<file path="src/rtl/flappy_pkg.sv">
// Shared constants and types for the flappy renderer: screen geometry,
// object sizes, colours and the score-converter state encoding.
package flappy_pkg;

   localparam int H_ACTIVE      = 640;
   localparam int H_FRONT       = 16;
   localparam int H_SYNC        = 96;
   localparam int H_BACK        = 48;
   localparam int V_ACTIVE      = 480;
   localparam int V_FRONT       = 10;
   localparam int V_SYNC        = 2;
   localparam int V_BACK        = 33;

   localparam int BALL_X        = 213;
   localparam int BALL_WIDTH    = 10;
   localparam int BALL_HEIGHT   = 10;
   localparam int PILLAR_WIDTH  = 50;
   localparam int PILLAR_HEIGHT = 80;

   localparam logic [23:0] COL_BALL   = 24'hFFFFFF;
   localparam logic [23:0] COL_PILLAR = 24'h00C000;
   localparam logic [23:0] COL_SKY    = 24'h70C0FF;

   localparam logic [6:0] SEG_ZERO = 7'b1000000;

   typedef enum logic [1:0] {
      BCD_IDLE  = 2'd0,
      BCD_SHIFT = 2'd1,
      BCD_LOAD  = 2'd2
   } bcd_state_t;

   // Active-low gfedcba pattern for one decimal digit.
   function automatic logic [6:0] seg_of(input logic [3:0] d);
      case (d)
         4'd0:    return 7'b1000000;
         4'd1:    return 7'b1111001;
         4'd2:    return 7'b0100100;
         4'd3:    return 7'b0110000;
         4'd4:    return 7'b0011001;
         4'd5:    return 7'b0010010;
         4'd6:    return 7'b0000010;
         4'd7:    return 7'b1111000;
         4'd8:    return 7'b0000000;
         4'd9:    return 7'b0010000;
         default: return 7'b1111111;
      endcase
   endfunction

endpackage

</file>
<file path="src/rtl/flappy_render_seg7_bcd.sv">
// Double-dabble binary-to-BCD converter driving three active-low
// seven-segment digits; a new start is only accepted while idle.
//
// state     | meaning
// BCD_IDLE  | waiting for start, digits hold last result
// BCD_SHIFT | 8 add-3/shift iterations, bit_cnt counts down
// BCD_LOAD  | drive hex0..2 from the finished digits
module seg7_bcd
   import flappy_pkg::*;
(
   input  logic       clk,
   input  logic       reset,
   input  logic       start,
   input  logic [7:0] bin,
   output logic [6:0] hex0,
   output logic [6:0] hex1,
   output logic [6:0] hex2,
   output logic       busy
);

   bcd_state_t  state;
   logic [7:0]  bin_sr;
   logic [11:0] bcd;
   logic [11:0] bcd_adj;
   logic [2:0]  bit_cnt;

   always_comb begin
      bcd_adj = bcd;
      for (int i = 0; i < 3; i++) begin
         if (bcd[4*i +: 4] >= 4'd5)
            bcd_adj[4*i +: 4] = bcd[4*i +: 4] + 4'd3;
      end
   end

   assign busy = (state != BCD_IDLE);

   always_ff @(posedge clk or posedge reset) begin
      if (reset) begin
         state   <= BCD_IDLE;
         bin_sr  <= '0;
         bcd     <= '0;
         bit_cnt <= '0;
         hex0    <= SEG_ZERO;
         hex1    <= SEG_ZERO;
         hex2    <= SEG_ZERO;
      end else begin
         case (state)
            BCD_IDLE: begin
               if (start) begin
                  bin_sr  <= bin;
                  bcd     <= '0;
                  bit_cnt <= 3'd7;
                  state   <= BCD_SHIFT;
               end
            end
            BCD_SHIFT: begin
               {bcd, bin_sr} <= {bcd_adj[10:0], bin_sr, 1'b0};
               if (bit_cnt == 3'd0)
                  state <= BCD_LOAD;
               else
                  bit_cnt <= bit_cnt - 3'd1;
            end
            BCD_LOAD: begin
               hex0  <= seg_of(bcd[3:0]);
               hex1  <= seg_of(bcd[7:4]);
               hex2  <= seg_of(bcd[11:8]);
               state <= BCD_IDLE;
            end
            default: state <= BCD_IDLE;
         endcase
      end
   end

endmodule

</file>
<file path="src/rtl/flappy_render.sv">
// VGA timing, once-per-frame snapshot of the game state, object painter
// and score display for the flappy game.
module flappy_render
   import flappy_pkg::*;
#(
   parameter int H_ACT      = flappy_pkg::H_ACTIVE,
   parameter int H_FP       = flappy_pkg::H_FRONT,
   parameter int H_SW       = flappy_pkg::H_SYNC,
   parameter int H_BP       = flappy_pkg::H_BACK,
   parameter int V_ACT      = flappy_pkg::V_ACTIVE,
   parameter int V_FP       = flappy_pkg::V_FRONT,
   parameter int V_SW       = flappy_pkg::V_SYNC,
   parameter int V_BP       = flappy_pkg::V_BACK,
   parameter int BALL_COL   = flappy_pkg::BALL_X,
   parameter int PILLAR_GAP = flappy_pkg::PILLAR_HEIGHT
)(
   input  logic       clk,
   input  logic       reset,
   input  logic [9:0] ball_y,
   input  logic [9:0] pillar_x,
   input  logic [9:0] pillar_y,
   input  logic [7:0] score,
   output logic       frame_tick,
   output logic       hsync,
   output logic       vsync,
   output logic       blank_n,
   output logic [7:0] vga_r,
   output logic [7:0] vga_g,
   output logic [7:0] vga_b,
   output logic [6:0] hex0,
   output logic [6:0] hex1,
   output logic [6:0] hex2
);

   localparam logic [9:0]  H_LAST  = 10'(H_ACT + H_FP + H_SW + H_BP - 1);
   localparam logic [9:0]  V_LAST  = 10'(V_ACT + V_FP + V_SW + V_BP - 1);
   localparam logic [9:0]  H_VIS   = 10'(H_ACT);
   localparam logic [9:0]  V_VIS   = 10'(V_ACT);
   localparam logic [9:0]  HS_ON   = 10'(H_ACT + H_FP);
   localparam logic [9:0]  HS_OFF  = 10'(H_ACT + H_FP + H_SW);
   localparam logic [9:0]  VS_ON   = 10'(V_ACT + V_FP);
   localparam logic [9:0]  VS_OFF  = 10'(V_ACT + V_FP + V_SW);
   localparam logic [10:0] BALL_L  = 11'(BALL_COL);
   localparam logic [10:0] BALL_R  = 11'(BALL_COL + BALL_WIDTH);
   localparam logic [10:0] BALL_H  = 11'(BALL_HEIGHT);
   localparam logic [10:0] PIL_W   = 11'(PILLAR_WIDTH);
   localparam logic [10:0] PIL_GAP = 11'(PILLAR_GAP);

   logic        pix_en;
   logic [9:0]  h_cnt, v_cnt;
   logic [9:0]  ball_y_sh, pillar_x_sh, pillar_y_sh;
   logic [7:0]  score_sh;
   logic        snap, visible, in_ball, in_pillar, bcd_busy;
   logic [10:0] x, y;
   logic [23:0] colour;

   assign snap = pix_en && (h_cnt == 10'd0) && (v_cnt == V_VIS);

   // 11-bit compares so object edges near the counter limit cannot wrap.
   always_comb begin
      x         = {1'b0, h_cnt};
      y         = {1'b0, v_cnt};
      visible   = (h_cnt < H_VIS) && (v_cnt < V_VIS);
      in_ball   = (x >= BALL_L) && (x < BALL_R) &&
                  (y >= {1'b0, ball_y_sh}) && (y < ({1'b0, ball_y_sh} + BALL_H));
      in_pillar = (x >= {1'b0, pillar_x_sh}) && (x < ({1'b0, pillar_x_sh} + PIL_W)) &&
                  ((y < {1'b0, pillar_y_sh}) || (y >= ({1'b0, pillar_y_sh} + PIL_GAP)));
      if (in_ball)
         colour = COL_BALL;
      else if (in_pillar)
         colour = COL_PILLAR;
      else
         colour = COL_SKY;
   end

   always_ff @(posedge clk or posedge reset) begin
      if (reset) begin
         pix_en      <= 1'b0;
         h_cnt       <= '0;
         v_cnt       <= '0;
         ball_y_sh   <= '0;
         pillar_x_sh <= '0;
         pillar_y_sh <= '0;
         score_sh    <= '0;
         frame_tick  <= 1'b0;
         hsync       <= 1'b1;
         vsync       <= 1'b1;
         blank_n     <= 1'b0;
         {vga_r, vga_g, vga_b} <= '0;
      end else begin
         pix_en     <= ~pix_en;
         frame_tick <= snap;
         if (pix_en) begin
            if (h_cnt == H_LAST) begin
               h_cnt <= '0;
               v_cnt <= (v_cnt == V_LAST) ? 10'd0 : v_cnt + 10'd1;
            end else begin
               h_cnt <= h_cnt + 10'd1;
            end
            hsync   <= ~((h_cnt >= HS_ON) && (h_cnt < HS_OFF));
            vsync   <= ~((v_cnt >= VS_ON) && (v_cnt < VS_OFF));
            blank_n <= visible;
            {vga_r, vga_g, vga_b} <= visible ? colour : 24'h000000;
         end
         if (snap) begin
            ball_y_sh   <= ball_y;
            pillar_x_sh <= pillar_x;
            pillar_y_sh <= pillar_y;
            score_sh    <= score;
         end
      end
   end

   // Conversion starts on frame_tick so the digits land exactly 10 clk later.
   seg7_bcd u_seg7_bcd (
      .clk   (clk),
      .reset (reset),
      .start (frame_tick & ~bcd_busy),
      .bin   (score_sh),
      .hex0  (hex0),
      .hex1  (hex1),
      .hex2  (hex2),
      .busy  (bcd_busy)
   );

endmodule
</file>
<file path="config.mk">
export PLATFORM = asap7
export DESIGN_NAME = flappy_render
export DESIGN_NICKNAME = d
export VERILOG_FILES = /design/src/rtl/flappy_pkg.sv /design/src/rtl/flappy_render_seg7_bcd.sv /design/src/rtl/flappy_render.sv
export SDC_FILE = /design/constraint.sdc
export NUM_CORES = 1
export LEC_CHECK = 0
export ABC_AREA = 1
export BUFFER_PORTS_ARGS = -buffer_cell BUFx2_ASAP7_75t_R
export CORE_AREA = 1.5 1.5 19.2 19.4
export CORNER = TC
export CTS_CLUSTER_DIAMETER = 5
export DETAILED_ROUTE_END_ITERATION = 10
export DIE_AREA = 0 0 20.7 20.9
export SYNTH_ARGS = -nofsm -noshare
export SYNTH_HDL_FRONTEND = slang
export SYNTH_SLANG_ARGS = --single-unit
</file>
<file path="constraint.sdc">
# times in ps, capacitances in fF
create_clock -name clk -period 857 [get_ports clk]
set_input_delay 128.55 -clock clk [delete_from_list [all_inputs] [get_ports clk]]
set_output_delay 128.55 -clock clk [all_outputs]
set_load 5 [all_outputs]
</file>
==> run_results.csv, run 1 <==
group,metric,value,unit
run_status,outcome,"finished clean",
sta,finalSetupTns,0,ps
finish,drive_above_1_share,21.6,%
routing,final_antenna_net_count,0,
routing,finalWirelength,2090,um
placed_design,dp_slack,437,ps
setup_path,critPathCaptureType,"flop",
finish,nets,1005,
setup_path,path_max_fanout,28,
yosys,yosysUniqueCellTypes,40,
cts,clkSinkCount,111,
yosys,synth_seq_area_share,39.1,%
cts,clk_latency,69,ps
yosys,synth-seq-cells,111,
global_route,grt_pass1_wl,3320,um
worst_hold_path,worst_hold_path.endpoint,"u_seg7_bcd.hex0[5]$_DFFE_PP0P_",
finish,final_cell_mix,"INVx1, DFFASRHQNx1, TIEHIx1, BUFx2, NOR2x1",
finish,n_antenna_cell,0,
worst_hold_path,hp-start,"u_seg7_bcd.hex0[5]$_DFFE_PP0P_",
placed_design,portBuffers,88,
cts,cts_htree_levels,3,
floorplan,die_y,20.9,um
cts,clockBufferDepth,2,
setup_path,path_class,"flop to flop",
cts,cts-hold-fix-buffers,0,
yosys,postSynthCellCount,818,
cts,cts_resized,0,
setup_path,cp.required,924,ps
routing,via_count,7148,
run,maxCapViolCount,0,
finish,stdcell_count,1099,
sta,finClkSkew,5.10,ps
power,p_leak,102,nW
yosys,yosysWarnings,1,
sta,finalCriticalPeriod,429,ps
setup_path,cp-start-kind,"flop",
floorplan,dieArea,433,sq um
setup_path,rr_endpoint,"pillar_y_sh[5]$_DFFE_PP0P_",
setup_path,reg2reg_from,"pix_en$_DFF_PP0_",
sta,fmax,2330,MHz
floorplan,core_area,310,sq um
routing,firstDrtPassIters,4,
global_route,grt_max_degree,94,
sta,drv_slew,0,
routing,post_drt_wl_per_cell,1.90,um
worst_hold_path,worst_hold_path_type,"flop to flop",
yosys,netlist_area,108,sq um
finish,final_util,38.6,%
placed_design,hpwl,1590,um
cts,postCtsSetupRepairBufs,0,
sta,setup_slack,428,ps
power,ir_worst_vdd,0.000629,V
setup_path,worstRegToRegCells,6,
finish,final_common_cell,"INVx1",
floorplan,die_x,20.7,um
global_route,first_global_vias,6630,
global_route,grtUsageTotal,5.85,%
setup_path,r2r_setup_slack,428,ps
power,p_total,175,uW
routing,drc,0,
floorplan,initial_utilization,34.8,%
floorplan,io_pins,89,
sta,finalHoldViolations,0,
worst_hold_path,holdPathStages,1,
cts,path_clk_slew,34,ps
placed_design,place.gp.congestion,0.518,
floorplan,row_count,65,
cts,cts_tree,"built",
placed_design,dpl.cell_count,1084,
cts,cts_inserted_buffers,9,
sta,tightest_slew,256,ps
finish,syn_to_final_growth,10.9,%
routing,drt_iter0_markers,151,
routing,drt-vias-per-instance,6.50,
setup_path,crit_arrival,496,ps
sta,rsz0062_at_grt,"no",
power,pwr_density_cell,1460,mW/mm^2
sta,slew_headroom,20.1,%
sta,finalSetupViolCount,0,
sta,period_share,50.1,%
cts,cts-root-buf,"BUFx4",
yosys,avgSynthCellArea,0.132,sq um
global_route,overflow,0,
[per-stage QoR]
stage / hold slack, ps / area (sq um)
floorplan: 49.4 / 113
global placement: 57.1 / 118
detailed placement: 57.2 / 118
CTS: 55.5 / 120
global route: 56.5 / 120
finish: 54.8 / 120
[final cells by class]
type                            count  area (sq um)
Clock inverter                      5         0.904
Sequential cell                   111          42.1
Tie cell                          111          4.86
Inverter                          132          6.04
Multi-Input combinational cell    510          54.1
Tap cell                          130          3.79
Fill cell                        1584           190
Clock buffer                       10          1.09
Timing Repair Buffer               90          6.65
[registers in the layout (all words and copies together) (netlist names)]
register / count
score_sh: 8
vsync: 1
u_seg7_bcd.bin_sr: 8
vga_r: 2
ball_y_sh: 10
v_cnt: 10
frame_tick: 1
u_seg7_bcd.bcd: 12
u_seg7_bcd.state: 2
u_seg7_bcd.bit_cnt: 3
u_seg7_bcd.hex2: 7
pix_en: 1
u_seg7_bcd.hex1: 7
pillar_x_sh: 10
hsync: 1
pillar_y_sh: 10
vga_g: 1
u_seg7_bcd.hex0: 7
h_cnt: 10
[synth_stat cells (all sizes together)]
cell         n  area [sq um]
AO221        1         0.146
BUF         64          5.50
XOR2        28          4.49
NOR3         7          1.12
AO22         7         0.919
AO32        12          1.40
AND3        44          3.85
XNOR2        6         0.962
AOI21       34          3.97
NOR2        82          7.29
DFFASRHQN  111          42.1
AOI221       2         0.408
OAI22        4         0.583
OR3         13          1.14
AO21        77          6.74
OA22        10          1.46
NAND2       60          5.37
OA21        15          1.53
NAND3        5         0.802
OR4          5         0.510
AOI22       16          2.33
INV        132          6.01
OR5          1         0.117
AND5         3         0.525
OR2          1        0.0875
AND2        22          1.98
AND4         7         0.714
MAJ          6         0.787
OAI21       42          4.90
TIEHI        1        0.0437
[worst max path at each step]
| stage | from | end | cells past startpoint |
|---|---|---|---|
| 6_report | pix_en$_DFF_PP0_ | pillar_y_sh[5]$_DFFE_PP0P_ | 6 |
| 5_1_grt | pix_en$_DFF_PP0_ | pillar_y_sh[5]$_DFFE_PP0P_ | 6 |
| 4_1_cts | pix_en$_DFF_PP0_ | pillar_y_sh[8]$_DFFE_PP0P_ | 6 |
| 3_5_place_dp | pix_en$_DFF_PP0_ | pillar_y_sh[8]$_DFFE_PP0P_ | 6 |
| 3_3_place_gp | pix_en$_DFF_PP0_ | pillar_y_sh[9]$_DFFE_PP0P_ | 6 |
| 2_1_floorplan | reset | hsync$_DFFE_PP1P_ | 1 |
[cells by family (layout without fill, tap and decap cells)]
family,after synthesis,in the layout,synth area share (%)
AO/OA/AOI/OAI,220,220,22.6
XOR/XNOR,34,34,5.06
adder cells (fa/ha/maj),6,6,0.731
buffers and inverters,196,237,10.7
flip-flops,111,111,39.1
other,1,111,0.0406
AND/OR/NAND/NOR,250,250,21.8
[worst max-delay path: stages, from the launching register on]
cell         delay (ps)
DFFASRHQNx1         105
INVx1                62
AND3x1               38
AND5x2               78
AND2x4               57
INVx4                37
AO21x1               32
[layer usage]
layer | GRT usage, % | wire length [um] | up-vias
M2 | 12.8 | 835 | 3966
M3 | 12.4 | 1060 | 286
M4 | 1.81 | 133 | 56
M6 | 0 | 0 | 0
M1 | - | - | 2840
M7 | 0 | 0 | -
M5 | 1.34 | 62 | 0
[where the power goes]
group | leakage [nW] | internal, mW | switching [mW]
sequential | 16.0 | 0.0844 | 0
combinational | 84.5 | 0.00252 | 0.00747
clock | 1.90 | 0.0267 | 0.0537
total | 102 | 0.114 | 0.0612
No activity file was read; power rests on OpenSTA's default activity.
==> run 2: changes to the inputs <==
==> constraint.sdc (replaced) <==
# times in ps, capacitances in fF
create_clock -name clk -period 410 [get_ports clk]
set_input_delay 61.5 -clock clk [delete_from_list [all_inputs] [get_ports clk]]
set_output_delay 61.5 -clock clk [all_outputs]
set_load 5 [all_outputs]
==> run 2 against run 1 <==
Clock power up 120%. Utilization is 0.38 points higher. Fmax grew 16%. First-iteration DRC count is 15% higher. Sequential share of layout area fell by 0.34 points. Hold slack got worse by 49 ps. Power grew 120%. Die area stayed put. Largest cell class unchanged.
==> run_results.csv, run 2 (synthesized netlist as in run 1, its figures left out) <==
group,metric,value,unit
floorplan,core_area,310,sq um
cts,cts-root-buf,"BUFx4",
sta,slew_headroom,52.8,%
routing,final_antenna_net_count,0,
sta,finClkSkew,8.08,ps
placed_design,hpwl,1670,um
routing,firstDrtPassIters,3,
setup_path,crit_arrival,424,ps
cts,path_clk_slew,36,ps
sta,drv_slew,0,
run,maxCapViolCount,0,
sta,rsz0062_at_grt,"no",
floorplan,initial_utilization,34.8,%
sta,finalSetupTns,0,ps
worst_hold_path,hp-start,"score[6]",
placed_design,placed_cell_area,119,sq um
routing,via_count,7275,
setup_path,cp.required,464,ps
cts,clkSinkCount,111,
routing,wl_m3,1060,um
setup_path,critPathCaptureType,"flop",
finish,syn_to_final_growth,12.0,%
sta,finalSetupViolCount,0,
cts,cts_htree_levels,3,
setup_path,cp-start-kind,"flop",
finish,final_common_cell,"INVx1",
setup_path,path_class,"flop to flop",
run_status,outcome,"finished clean",
cts,clk_latency,72,ps
routing,m4_length,131,um
setup_path,reg2reg_from,"h_cnt[1]$_DFFE_PP0P_",
finish,largest_register_ffs,12,
floorplan,die_y,20.9,um
cts,cts_tree,"built",
cts,cts_inserted_buffers,9,
finish,finish.instance_area,121,sq um
global_route,overflow,0,
global_route,first_global_vias,6758,
routing,finalWirelength,2130,um
routing,drt_iter0_markers,173,
floorplan,io_pins,89,
finish,drive_above_1_share,22.8,%
worst_hold_path,worst_hold_path_type,"input pin to flop",
floorplan,dieArea,433,sq um
routing,drc,0,
sta,finalCriticalPeriod,370,ps
placed_design,dp_slack,50.4,ps
finish,n_antenna_cell,0,
power,ir_worst_vdd,0.00169,V
power,p_leak,105,nW
setup_path,startpoint,"h_cnt[1]$_DFFE_PP0P_",
sta,period_share,90.3,%
floorplan,row_count,65,
floorplan,die_x,20.7,um
sta,tightest_slew,151,ps
power,p_total,378,uW
global_route,grt_max_degree,48,
finish,nets,1019,
sta,setup_slack,39.7,ps
sta,finalHoldViolations,0,
placed_design,dpl.cell_count,1097,
finish,stdcell_count,1114,
routing,wl_m2,852,um
power,pwr_density_cell,3130,mW/mm^2
sta,fmax,2700,MHz
cts,clockBufferDepth,2,
placed_design,portBuffers,88,
finish,final_util,39.0,%
routing,post_drt_wl_per_cell,1.91,um
finish,regMostFlops,"u_seg7_bcd.bcd",
global_route,grt_pass1_wl,3400,um
setup_path,path_max_fanout,11,
global_route,grtUsageTotal,5.96,%
routing,drt-vias-per-instance,6.53,
sta,hold_ws,5.71,ps
placed_design,place.gp.congestion,0.524,
finish,final_cell_mix,"INVx1, DFFASRHQNx1, TIEHIx1, BUFx2, NOR2x1",
## run 2: changes by cell type in the layout (fill, tap and decap cells not counted)
cell / delta
BUFx2: +1
INVx6: +1
BUFx3: +13
INVx8: +2
BUFx8: -1
INVx5: +2
INVx3: -2
CKINVDCx5p33: -2
CKINVDCx8: +1
## run 2: layout make-up
cell class | count | area (sq um)
tie cells | 111 | 4.86
inverters | 132 | 6.04
clock buffers | 9 | 0.919
well taps | 130 | 3.79
flip-flops and latches | 111 | 42.1
fillers | 1596 | 189
repair buffers | 104 | 7.86
clock inverters | 7 | 1.05
multi-input cells | 510 | 54.1
## run 2: worst max-delay path, stage by stage, from the launching register on
cell and delay, ps:
DFFASRHQNx1 84, NOR2x1 30, NAND2x1 15, NOR2x1 20, NAND2x1 22, OR5x1 78
INVx1 52, AO21x1 26, AND3x1 23
## run 2: report_power, final
group / total (mW) / switching (mW) / internal (mW)
Sequential: 0.176 / 0 / 0.176
Combinational: 0.0214 / 0.0158 / 0.00558
Clock: 0.180 / 0.126 / 0.0540
## run 2: final timing paths
check / cells after the start / slack (ps) / endpoint
worst max-delay path: 8 / 40 / v_cnt[3]$_DFFE_PP0P_
min in group asynchronous: 2 / 13 / ball_y_sh[9]$_DFFE_PP0P_
worst max register to register: 8 / 40 / v_cnt[3]$_DFFE_PP0P_
worst min register to register: 1 / 55 / u_seg7_bcd.hex0[5]$_DFFE_PP0P_
worst min-delay path: 2 / 6 / score_sh[6]$_DFFE_PP0P_
max in group asynchronous: 3 / 291 / u_seg7_bcd.bit_cnt[2]$_DFFE_PP0P_
## run 2: what timing repair did
| action | in CTS | in global routing |
|---|---|---|
| hold endpoints to repair | 0 | 1 |
| hold buffers | 0 | 1 |
| setup buffers | 0 | 0 |
| gates resized for setup | 0 | 0 |
## run 2: metal layers
metal / track usage [%] / part of all wire, %
M7: 0 / 0
M6: 0 / 0
M5: 1.72 / 3.9
M4: 1.56 / 6.1
M3: 12.5 / 50
M2: 13.1 / 40
